File: src/rtl/kmul_pkg.sv
// Shared constants for the karatsuba operand sequencer: default width and FSM state codes.
package kmul_pkg;
  localparam int DEF_W  = 32;
  localparam int PROD_W = 2 * DEF_W;

  typedef logic [1:0] state_t;
  localparam state_t IDLE = 2'd0;
  localparam state_t WAIT = 2'd1;
  localparam state_t HOLD = 2'd2;
endpackage

File: src/rtl/kmul_op_fifo.sv
// Synchronous operand FIFO; pointers carry an extra wrap bit to tell full from empty.
module kmul_op_fifo
  import kmul_pkg::*;
#(
  parameter int DW    = PROD_W,
  parameter int DEPTH = 4
) (
  input  logic          clk,
  input  logic          rst_n,
  input  logic          push,
  input  logic          pop,
  input  logic [DW-1:0] wdata,
  output logic [DW-1:0] rdata,
  output logic          full,
  output logic          empty
);
  localparam int AW = $clog2(DEPTH);

  logic [AW:0]   wr_ptr, rd_ptr;
  logic [DW-1:0] mem [DEPTH];
  logic          do_push, do_pop;

  assign empty   = (wr_ptr == rd_ptr);
  assign full    = (wr_ptr[AW] != rd_ptr[AW]) && (wr_ptr[AW-1:0] == rd_ptr[AW-1:0]);
  // A pop in the same cycle does not free a slot for a push while full.
  assign do_push = push && !full;
  assign do_pop  = pop && !empty;
  assign rdata   = mem[rd_ptr[AW-1:0]];

  always_ff @(posedge clk or negedge rst_n) begin
    if (!rst_n) begin
      wr_ptr <= '0;
      rd_ptr <= '0;
    end else begin
      if (do_push) wr_ptr <= wr_ptr + 1'b1;
      if (do_pop)  rd_ptr <= rd_ptr + 1'b1;
    end
  end

  always_ff @(posedge clk) begin
    if (do_push) mem[wr_ptr[AW-1:0]] <= wdata;
  end
endmodule

File: src/rtl/karatsuba_op_seq.sv
// Feeds buffered operand pairs to the multiplier, holds them LAT cycles, and
// returns each product in order on a valid/ready stream.
module karatsuba_op_seq
  import kmul_pkg::*;
#(
  parameter int W     = DEF_W,
  parameter int LAT   = 2,
  parameter int DEPTH = 4
) (
  input  logic           clk,
  input  logic           rst_n,
  input  logic           s_valid,
  output logic           s_ready,
  input  logic [W-1:0]   s_a,
  input  logic [W-1:0]   s_b,
  output logic [W-1:0]   mul_a,
  output logic [W-1:0]   mul_b,
  input  logic [2*W-1:0] mul_p,
  output logic           m_valid,
  input  logic           m_ready,
  output logic [2*W-1:0] m_prod,
  output logic           busy,
  output logic [15:0]    op_count
);
  localparam int PW = 2 * W;
  localparam int CW = $clog2(LAT + 1);
  localparam logic [CW-1:0] CNT_LAST = CW'(LAT - 1);

  state_t        state, state_nxt;
  logic [CW-1:0] cnt;
  logic [PW-1:0] head;
  logic          fifo_full, fifo_empty;
  logic          pop, done, last;

  assign s_ready = !fifo_full;
  assign done    = m_valid && m_ready;
  assign last    = (cnt == CNT_LAST);
  assign busy    = (state != IDLE) || !fifo_empty;

  kmul_op_fifo #(.DW(PW), .DEPTH(DEPTH)) u_fifo (
    .clk   (clk),
    .rst_n (rst_n),
    .push  (s_valid),
    .pop   (pop),
    .wdata ({s_a, s_b}),
    .rdata (head),
    .full  (fifo_full),
    .empty (fifo_empty)
  );

  always_ff @(posedge clk or negedge rst_n) begin
    if (!rst_n) state <= IDLE;
    else        state <= state_nxt;
  end

  always_comb begin
    state_nxt = state;
    case (state)
      IDLE: if (!fifo_empty) state_nxt = WAIT;
      WAIT: if (last) state_nxt = HOLD;
      HOLD: if (m_ready) state_nxt = fifo_empty ? IDLE : WAIT;
      default: state_nxt = IDLE;
    endcase
  end

  // Pop only when the operand register is free: idle, or the held result is leaving.
  always_comb begin
    pop = 1'b0;
    case (state)
      IDLE: pop = !fifo_empty;
      HOLD: pop = m_ready && !fifo_empty;
      default: pop = 1'b0;
    endcase
  end

  always_ff @(posedge clk or negedge rst_n) begin
    if (!rst_n) begin
      mul_a    <= '0;
      mul_b    <= '0;
      cnt      <= '0;
      m_prod   <= '0;
      m_valid  <= 1'b0;
      op_count <= '0;
    end else begin
      if (pop) begin
        {mul_a, mul_b} <= head;
        cnt            <= '0;
      end else if (state == WAIT) begin
        cnt <= cnt + 1'b1;
      end
      if (state == WAIT && last) begin
        m_prod  <= mul_p;
        m_valid <= 1'b1;
      end else if (done) begin
        m_valid <= 1'b0;
      end
      if (done) op_count <= op_count + 1'b1;
    end
  end
endmodule

File: config.mk
export PLATFORM = ihp-sg13g2
export DESIGN_NAME = karatsuba_op_seq
export DESIGN_NICKNAME = d
export VERILOG_FILES = /design/src/rtl/kmul_pkg.sv /design/src/rtl/kmul_op_fifo.sv /design/src/rtl/karatsuba_op_seq.sv
export SDC_FILE = /design/constraint.sdc
export NUM_CORES = 1
export LEC_CHECK = 0
export BUFFER_PORTS_ARGS = -buffer_cell sg13g2_buf_2
export CAP_MARGIN = 40
export CORE_AREA = 18 18 264 267
export CTS_CLUSTER_SIZE = 6
export DETAILED_ROUTE_END_ITERATION = 7
export DIE_AREA = 0 0 282 285
export PLACE_DENSITY = 0.77
export SKIP_LAST_GASP = 1
export SLEW_MARGIN = 25
export SYNTH_ARGS = -nofsm -noshare
export SYNTH_HDL_FRONTEND = slang
export SYNTH_SLANG_ARGS = --single-unit
File: constraint.sdc
create_clock -name clk -period 2.25 [get_ports clk]
set_input_delay 0.675 -clock clk [delete_from_list [all_inputs] [get_ports clk]]
set_output_delay 0.675 -clock clk [all_outputs]
set_load 0.01 [all_outputs]
==> results of run 1 <==
==> per-layer routing <==
| metal | global-route usage (%) | up-vias | share of wire, % |
|---|---|---|---|
| Metal2 | 21.44 | 4452 | 52 |
| Metal1 | - | 5215 | - |
| Metal3 | 15.49 | 55 | 47 |
| Metal4 | 0.04861 | 0 | 0.94 |
| Metal5 | 0 | - | 0 |
==> how the worst min path moves through the flow <==
stage | start | endpoint | slack (ns) | cells past startpoint
final | op_count[15]$_DFFE_PN0P_ | op_count[15]$_DFFE_PN0P_ | 0.28 | 1
after CTS | op_count[15]$_DFFE_PN0P_ | op_count[15]$_DFFE_PN0P_ | 0.28 | 1
after global placement | op_count[15]$_DFFE_PN0P_ | op_count[15]$_DFFE_PN0P_ | 0.27 | 1
after floorplan | u_fifo.wr_ptr[2]$_DFFE_PN0P_ | u_fifo.wr_ptr[2]$_DFFE_PN0P_ | 0.27 | 1
after detailed placement | op_count[15]$_DFFE_PN0P_ | op_count[15]$_DFFE_PN0P_ | 0.27 | 1
after global routing | op_count[15]$_DFFE_PN0P_ | op_count[15]$_DFFE_PN0P_ | 0.29 | 1
==> state kept, by name, summed over array words and instances (netlist names) <==
signal / count
u_fifo.mem: 256
op_count: 16
mul_b: 32
m_prod: 64
u_fifo.wr_ptr: 3
cnt: 2
m_valid: 1
u_fifo.rd_ptr: 3
state: 2
mul_a: 32
==> critical path: stages (launching register included) <==
cell      delay (ns)
dfrbpq_1        0.31
xnor2_1         0.15
nand3b_1        0.26
or3_1           0.19
buf_2           0.10
==> synthesized netlist by cell type, drive strengths merged (2+ instances only) <==
library cell / number / area share, %
inv: 9 / 0.19
nor4: 3 / 0.21
a21oi: 2 / 0.057
xnor2: 19 / 0.87
nand2: 10 / 0.23
buf: 64 / 3.9
nand3: 7 / 0.20
mux2: 384 / 22
nand4: 5 / 0.17
or2: 2 / 0.057
o21ai: 2 / 0.057
nor2: 4 / 0.092
xor2: 7 / 0.32
mux4: 64 / 7.7
nor3: 4 / 0.16
dfrbpq: 411 / 64
==> layout make-up <==
cell class | instances | area [µm²] | share of cell area, %
Sequential cell | 411 | 20130 | 50.10
Timing Repair Buffer | 401 | 3478 | 8.654
Tie cell | 256 | 1858 | 4.623
Clock buffer | 98 | 4402 | 10.95
Multi-Input combinational cell | 520 | 10260 | 25.52
Inverter | 9 | 61.69 | 0.1535
==> layout by cell type, fill, tap and decap left out, drive strengths merged, types with 3 or more instances in the layout <==
| cell | count |
|---|---|
| buf | 499 |
| dfrbpq | 411 |
| mux2 | 384 |
| tiehi | 256 |
| mux4 | 64 |
| xnor2 | 19 |
| nand2 | 10 |
| inv | 9 |
| xor2 | 7 |
| nand3 | 7 |
| nand4 | 5 |
| nor2 | 4 |
| nor3 | 4 |
| nor4 | 3 |
==> where the power goes <==
group          switching, µW  internal [µW]  total (µW)
Combinational           3100           5190        8300
Clock                   2510           6240        8750
Sequential              1300          15000       16300
Total                   6920          26400       33400
==> through the flow <==
step,setup slack [ns],util (%),cell area (µm²)
after global placement,0.2883,59.27,35790
after CTS,0.1106,66.56,40190
after detailed placement,0.2601,59.27,35790
final,0.1713,66.56,40190
after global routing,0.02987,66.56,40190
after floorplan,0.7689,-,33560
==> cells by family after synthesis <==
group | share of synthesized area [%]
buf+inv | 4.126
mux | 29.67
xor+xnor | 1.190
simple gates | 1.339
compound gates | 0.1545
flops | 63.50
other cells | 0.02289
==> impl_metrics.py, run 1 <==
metrics = {
    "status": {
        "status": "finished, violations left",
        "failed_checks": "fanout limit",
    },
    "routing": {
        "wl_metal4_um": 527,
        "vias_per_cell": 5.736,
        "route.antenna.remaining_nets": 0,
        "drt_iter0_drc": 327,
        "routed_wl_mm": 56.35,
        "drc": 0,
        "dr.pass1.iters": 4,
        "wl_per_cell_um": 33.25,
        "metal3_length_mm": 26.68,
        "drt-metal2-wl_mm": 29.14,
        "via_count": 9722,
    },
    "layout": {
        "antenna_cells": 0,
        "nFillCells": 2474,
        "drive_above_1_share_pct": 23.30,
        "synthToLayoutAreaGrowth_pct": 26.76,
        "stdcell_count": 1695,
        "final_nets": 1817,
    },
    "clocking": {
        "clk_latency_ns": 0.40,
        "cts.sinks": 411,
        "cts_tree": "done",
        "cts_setup_buffers": 0,
        "holdBufCountCts": 0,
        "cts_resized": 0,
        "cts_htree_levels": 4,
        "cts_buffers": 86,
        "cts-root-buf": "buf_8",
        "max-clock-path-buffers": 3,
        "clk_pin_slew_worst_paths_ns": 0.02,
    },
    "worst_setup_path": {
        "critPathArrivalTime_ns": 1.40,
        "r2r-end": "u_fifo.mem[1][15]$_DFFE_PP_",
        "crit_fanout": 7,
        "critPathKind": "flip-flop to output port",
        "critPathRequiredTime_ns": 1.57,
        "cp-endpoint": "busy",
        "r2r_start": "u_fifo.rd_ptr[1]$_DFFE_PN0P_",
        "r2r_cells": 8,
        "end_kind": "output port",
        "startpoint_type": "flip-flop",
        "crit_start": "u_fifo.rd_ptr[1]$_DFFE_PN0P_",
        "r2r_slack_ns": 0.43,
    },
    "grt": {
        "grt_first_pass_wirelength_mm": 84.87,
        "grt_max_degree": 17,
        "grt_overflow_total": 0,
        "grt_usage_pct": 9.091,
        "antenna_found_initial": 0,
        "grt_pass1_vias": 11100,
    },
    "placed_design": {
        "gp_congestion": 0.6047,
        "place.detailed.instances": 1597,
        "port_buffers": 278,
        "dpl.hpwl_mm": 42.60,
    },
    "logic_synthesis": {
        "synth_seq_cells": 411,
        "synth_seq_area_share_pct": 63.50,
        "avgSynthCellArea_um2": 31.55,
        "netlist_area_mm2": 0.03171,
        "yosysUniqueCellTypes": 30,
        "yosysWarnings": 1,
        "synthFlopType": "dfrbpq_1",
        "syn_inst": 1005,
    },
    "timing": {
        "hold_violations": 0,
        "relSlewSlack_pct": 82.13,
        "drv_fanout": 1,
        "skew_ns": 0.007493,
        "period_minus_slack_ns": 2.079,
        "setup_viol": 0,
        "max_freq_mhz": 481.1,
        "tightest_slew_ns": 0.4480,
        "fin_crit_sh_pct": 92.39,
        "grt_setup_unrepaired": "false",
        "finalSetupTns_ns": 0,
        "drv_slew": 0,
        "holdWs_ns": 0.2762,
    },
    "power_and_ir_drop": {
        "power.density_mw_per_mm2": 829.9,
        "ir_worst_vdd_mv": 11.04,
        "total_leakage_power_uw": 1.642,
        "p_total_uw": 33350,
    },
    "die": {
        "dieHeight_um": 285,
        "die_w_um": 282,
        "io_pins": 279,
        "coreArea_mm2": 0.06038,
        "fp.dieArea_mm2": 0.08037,
        "num_rows": 65,
        "start_util_pct": 52.51,
        "num_tap_cells": 0,
    },
    "hold_path": {
        "hold_path.class": "flip-flop to flip-flop",
    },
    "run": {
        "cap_violations": 0,
    },
}
No activity file was read; power rests on OpenSTA's default activity.
==> run 2, diff against run 1 <==
--- a/config.mk
+++ b/config.mk
@@ -7,13 +7,12 @@
 export LEC_CHECK = 0
 export BUFFER_PORTS_ARGS = -buffer_cell sg13g2_buf_2
 export CAP_MARGIN = 40
-export CORE_AREA = 18 18 264 267
+export CORE_AREA = 18 18 243 290
 export CTS_CLUSTER_SIZE = 6
 export DETAILED_ROUTE_END_ITERATION = 7
-export DIE_AREA = 0 0 282 285
+export DIE_AREA = 0 0 261 308
 export PLACE_DENSITY = 0.77
 export SKIP_LAST_GASP = 1
-export SLEW_MARGIN = 25
 export SYNTH_ARGS = -nofsm -noshare
 export SYNTH_HDL_FRONTEND = slang
 export SYNTH_SLANG_ARGS = --single-unit
==> run 2 against run 1 <==
Net effect: the run still ends with fanout limit unresolved; sequential cell count unchanged; via count grew 0.32%; register-to-register slack improved by 0.05 ns; sequential power barely moved; combinational power rose by 1%; critical endpoint is now s_ready; largest cell class unchanged.
==> impl_metrics.py, run 2 (synthesized netlist as in run 1, its figures left out) <==
metrics = {
    "grt": {
        "antenna_found_initial": 0,
        "grt_max_degree": 17,
        "grt_overflow_total": 0,
        "grt_first_pass_wirelength_mm": 85.02,
        "grt_usage_pct": 9.203,
        "grt_pass1_vias": 10970,
    },
    "worst_setup_path": {
        "cpLargestDelayFamily": "flip-flops",
        "r2r_start": "u_fifo.rd_ptr[0]$_DFFE_PN0P_",
        "critPathKind": "flip-flop to output port",
        "max_stage_delay_ns": 0.32,
        "critPathArrivalTime_ns": 1.34,
        "crit_fanout": 8,
        "crit_start": "u_fifo.rd_ptr[0]$_DFFE_PN0P_",
        "startpoint_type": "flip-flop",
        "end_kind": "output port",
        "critPathRequiredTime_ns": 1.57,
        "worstPathCellList": "xnor2_1 -> and3_1 -> inv_8 -> buf_2",
        "worst-path-buf-inv": 2,
        "crit_path_top_delay_cell": "dfrbpq_1",
    },
    "clocking": {
        "cts_tree": "done",
        "clk_latency_ns": 0.41,
        "max-clock-path-buffers": 3,
        "cts_htree_levels": 4,
        "clk_pin_slew_worst_paths_ns": 0.02,
        "cts_resized": 0,
        "cts.sinks": 411,
        "cts-root-buf": "buf_8",
        "cts_buffers": 86,
    },
    "status": {
        "failed_checks": "fanout limit",
        "status": "finished, violations left",
    },
    "layout": {
        "antenna_cells": 0,
        "largest_reg_flops": 256,
        "drive_above_1_share_pct": 24.10,
        "final_nets": 1819,
        "layout_common_cells": "dfrbpq_1 (411), mux2_1 (384), buf_2 (292)",
        "utilization_pct": 66.83,
        "mostFrequentLayoutCell": "dfrbpq_1",
        "nFillCells": 2511,
        "synthToLayoutAreaGrowth_pct": 27.07,
        "stdcell_count": 1697,
    },
    "power_and_ir_drop": {
        "total_leakage_power_uw": 1.619,
        "power.density_mw_per_mm2": 830.5,
        "ir_worst_vdd_mv": 7.094,
    },
    "die": {
        "fp.dieArea_mm2": 0.08039,
        "num_rows": 71,
        "die_w_um": 261,
        "start_util_pct": 52.59,
        "num_tap_cells": 0,
        "coreArea_mm2": 0.06029,
        "dieHeight_um": 308,
        "io_pins": 279,
    },
    "placed_design": {
        "place.detailed.instances": 1597,
        "port_buffers": 278,
        "place_ws_ns": 0.3445,
        "gp_congestion": 0.6007,
        "dpl.hpwl_mm": 42.45,
    },
    "timing": {
        "drv_fanout": 1,
        "setup_viol": 0,
        "drv_slew": 0,
        "finalSetupTns_ns": 0,
        "max_freq_mhz": 496.7,
        "skew_ns": 0.01231,
        "fin_crit_sh_pct": 89.47,
        "holdWs_ns": 0.2874,
        "relSlewSlack_pct": 80.60,
        "grt_setup_unrepaired": "false",
        "fin_ws_ns": 0.2369,
        "period_minus_slack_ns": 2.013,
        "tightest_slew_ns": 0.4864,
        "hold_violations": 0,
    },
    "hold_path": {
        "hold_path_startpoint": "u_fifo.wr_ptr[2]$_DFFE_PN0P_",
        "hold_path.class": "flip-flop to flip-flop",
    },
    "routing": {
        "route.antenna.remaining_nets": 0,
        "dr.pass1.iters": 4,
        "vias_per_cell": 5.747,
        "drc": 0,
        "drt_iter0_drc": 261,
        "wl_per_cell_um": 33.53,
        "via_count": 9753,
        "routed_wl_mm": 56.91,
    },
    "run": {
        "cap_violations": 0,
    },
}
[run 2: cell count changes in the layout (fill, tap and decap cells not counted)]
| cell | delta |
|---|---|
| buf_2 | +5 |
| buf_1 | -12 |
| buf_4 | +8 |
| buf_8 | +1 |
[run 2: stage by stage]
step / area [µm²] / total power [µW]
after global routing: 40290 / 34730
after CTS: 40270 / 33650
after global placement: 35870 / 24510
final: 40290 / 33460
after floorplan: 33560 / 22540
after detailed placement: 35870 / 24760
[run 2: path summary, 6_finish.rpt]
| path | to | slack (ns) | cells after the start |
|---|---|---|---|
| hold reg to reg | u_fifo.wr_ptr[2]$_DFFE_PN0P_ | 0.29 | 1 |
| hold / removal | u_fifo.wr_ptr[2]$_DFFE_PN0P_ | 0.29 | 1 |
| setup / recovery | s_ready | 0.24 | 4 |
| setup reg to reg | u_fifo.mem[1][2]$_DFFE_PP_ | 0.48 | 7 |
| max in group asynchronous | mul_a[24]$_DFFE_PN0P_ | 1.07 | 4 |
| min in group asynchronous | m_prod[47]$_DFFE_PN0P_ | 0.57 | 1 |
[run 2: cell type report]
type / instances / area (µm²) / area share, %
Clock buffer: 98 / 4402 / 10.93
Inverter: 9 / 61.69 / 0.1531
Multi-Input combinational cell: 520 / 10260 / 25.46
Sequential cell: 411 / 20130 / 49.98
Tie cell: 256 / 1858 / 4.612
Timing Repair Buffer: 403 / 3576 / 8.876
[run 2: repair_timing]
item / CTS / global route
setup endpoints to repair: 0 / 1
setup buffers: 0 / 2
hold buffers: 0 / 0
[run 2: worst register-to-register path: cells and delay by family, from the launching register on]
kind	cells	stage delay, ns
XOR/XNOR	1	0.14
flip-flops	1	0.32
AND/OR/NAND/NOR	2	0.59
multiplexers	1	0.16
buffers and inverters	3	0.43
[run 2: report_power, final]
group | switching, µW | internal [µW]
logic | 3150 | 5260
clock network | 2520 | 6240
registers | 1290 | 15000
[run 2: metal layers]
metal	GRT usage [%]	wire [µm]	vias to the layer above
Metal3	15.36	26570	34
Metal2	22.18	30070	4487
Metal1	-	-	5232
Metal4	0	268	0
Metal5	0	0	-
==> run 3, diff against run 2 <==
--- a/config.mk
+++ b/config.mk
@@ -12,6 +12,7 @@
 export DETAILED_ROUTE_END_ITERATION = 7
 export DIE_AREA = 0 0 261 308
 export PLACE_DENSITY = 0.77
+export REMOVE_ABC_BUFFERS = 1
 export SKIP_LAST_GASP = 1
 export SYNTH_ARGS = -nofsm -noshare
 export SYNTH_HDL_FRONTEND = slang
==> constraint.sdc (replaced) <==
create_clock -name clk -period 2.25 [get_ports clk]
set_input_delay 0.675 -clock clk [delete_from_list [all_inputs] [get_ports clk]]
set_output_delay 0.675 -clock clk [all_outputs]
set_load 0.005 [all_outputs]
==> run 3 against run 2 <==
Net effect: count of clock-buffer cells in the layout stayed put; non-clock buffer count down 9; hold slack lost 0.0018 ns; total power fell by 1.2%; register-to-register slack improved by 0.07 ns; utilization is 0.22 points lower; clock power is essentially flat; the flow still finishes with violations (fanout limit); setup slack got worse by 0.052 ns; via count decreased by 0.24%; design area shrank 0.33%.
==> impl_metrics.py, run 3 (synthesized netlist as in run 1, its figures left out) <==
metrics = {
    "status": {
        "status": "finished, violations left",
        "failed_checks": "fanout limit",
    },
    "placed_design": {
        "gp_congestion": 0.5789,
        "port_buffers": 278,
        "place.detailed.instances": 1590,
        "dpl.hpwl_mm": 41.78,
    },
    "worst_setup_path": {
        "r2r_start": "u_fifo.rd_ptr[1]$_DFFE_PN0P_",
        "r2r_cells": 6,
        "critPathKind": "flip-flop to output port",
        "crit_start": "u_fifo.rd_ptr[1]$_DFFE_PN0P_",
        "critPathArrivalTime_ns": 1.39,
        "critPathRequiredTime_ns": 1.57,
        "r2r-end": "mul_b[22]$_DFFE_PN0P_",
        "end_kind": "output port",
        "r2r_slack_ns": 0.55,
        "crit_fanout": 7,
        "cp-endpoint": "busy",
        "startpoint_type": "flip-flop",
    },
    "die": {
        "io_pins": 279,
        "num_rows": 71,
        "die_w_um": 261,
        "fp.dieArea_mm2": 0.08039,
        "coreArea_mm2": 0.06029,
        "start_util_pct": 52.59,
        "dieHeight_um": 308,
        "num_tap_cells": 0,
    },
    "hold_path": {
        "hold_path.class": "flip-flop to flip-flop",
    },
    "routing": {
        "dr.pass1.iters": 4,
        "drc": 0,
        "drt_iter0_drc": 311,
        "wl_metal4_um": 279,
        "drt-metal2-wl_mm": 28.08,
        "wl_per_cell_um": 32.72,
        "routed_wl_mm": 55.23,
        "vias_per_cell": 5.764,
        "via_count": 9730,
        "metal3_length_mm": 26.86,
        "route.antenna.remaining_nets": 0,
    },
    "grt": {
        "grt_pass1_vias": 11110,
        "grt_overflow_total": 0,
        "grt_usage_pct": 9.015,
        "grt_first_pass_wirelength_mm": 83.94,
        "antenna_found_initial": 0,
        "grt_max_degree": 17,
    },
    "power_and_ir_drop": {
        "p_total_uw": 33060,
        "ir_worst_vdd_mv": 9.068,
        "power.density_mw_per_mm2": 823.3,
        "total_leakage_power_uw": 1.625,
    },
    "clocking": {
        "clk_pin_slew_worst_paths_ns": 0.02,
        "cts_resized": 0,
        "cts.sinks": 411,
        "max-clock-path-buffers": 3,
        "cts_buffers": 86,
        "clk_latency_ns": 0.40,
        "cts-root-buf": "buf_8",
        "cts_setup_buffers": 0,
        "cts_htree_levels": 4,
        "holdBufCountCts": 0,
        "cts_tree": "done",
    },
    "timing": {
        "fin_crit_sh_pct": 91.77,
        "max_freq_mhz": 484.3,
        "period_minus_slack_ns": 2.065,
        "tightest_slew_ns": 0.4497,
        "drv_fanout": 1,
        "setup_viol": 0,
        "relSlewSlack_pct": 82.06,
        "drv_slew": 0,
        "hold_violations": 0,
        "holdWs_ns": 0.2856,
        "grt_setup_unrepaired": "false",
        "skew_ns": 0.008151,
    },
    "layout": {
        "drive_above_1_share_pct": 23.99,
        "final_nets": 1810,
        "antenna_cells": 0,
        "synthToLayoutAreaGrowth_pct": 26.65,
        "largest_reg_flops": 256,
        "stdcell_count": 1688,
        "layout_common_cells": "dfrbpq_1 (411), mux2_1 (384), buf_2 (295)",
        "mostFrequentLayoutCell": "dfrbpq_1",
    },
    "run": {
        "cap_violations": 0,
    },
}
-- run 3: cell types whose count changed in the layout (fill, tap and decap cells not counted) --
cell	delta
buf_2	+3
nor2_1	-1
nor2_2	+1
buf_8	-2
buf_1	-4
buf_4	-6
-- run 3: worst max-delay path, cell delays in order, from the launching register on --
cell      delay, ns
dfrbpq_1       0.30
xnor2_1        0.15
nand3b_1       0.24
or3_1          0.21
buf_2          0.09
-- run 3: final cells by class --
cell class | instances | area [µm²]
Multi-Input combinational cell | 520 | 10260
Timing Repair Buffer | 394 | 3440
Fill cell | 2517 | 20130
Sequential cell | 411 | 20130
Inverter | 9 | 61.69
Clock buffer | 98 | 4402
Tie cell | 256 | 1858
-- run 3: per-layer routing --
metal   GRT usage (%)  vias up  part of all wire (%)
Metal5              0        -                     0
Metal4        0.08690        0                  0.51
Metal3          15.56       37                    49
Metal2          20.98     4474                    51
Metal1              -     5219                     -
-- run 3: power breakdown --
group	switching, µW	total, µW	internal, µW
logic	2820	8010	5200
registers	1300	16300	15000
clock network	2500	8740	6240
-- run 3: through the flow --
| step | setup WS, ns | cell area [µm²] | util [%] | setup TNS [ns] |
|---|---|---|---|---|
| 2_1_floorplan | -3.476 | 32310 | - | -923.41 |
| 3_3_place_gp | 0.3042 | 35750 | 59.31 | 0 |
| 3_5_place_dp | 0.2147 | 35750 | 59.31 | 0 |
| 4_1_cts | 0.1245 | 40160 | 66.61 | 0 |
| 5_1_grt | 0.01591 | 40160 | 66.61 | 0 |
| 6_report | 0.1851 | 40160 | 66.61 | 0 |
-- run 3: worst min path at each step --
stage | startpoint | end | slack (ns) | depth (start not counted)
2_1_floorplan | u_fifo.wr_ptr[2]$_DFFE_PN0P_ | u_fifo.wr_ptr[2]$_DFFE_PN0P_ | 0.27 | 1
3_3_place_gp | u_fifo.wr_ptr[2]$_DFFE_PN0P_ | u_fifo.wr_ptr[2]$_DFFE_PN0P_ | 0.28 | 1
3_5_place_dp | op_count[15]$_DFFE_PN0P_ | op_count[15]$_DFFE_PN0P_ | 0.28 | 1
4_1_cts | op_count[15]$_DFFE_PN0P_ | op_count[15]$_DFFE_PN0P_ | 0.29 | 1
5_1_grt | op_count[14]$_DFFE_PN0P_ | op_count[14]$_DFFE_PN0P_ | 0.30 | 1
6_report | op_count[15]$_DFFE_PN0P_ | op_count[15]$_DFFE_PN0P_ | 0.29 | 1
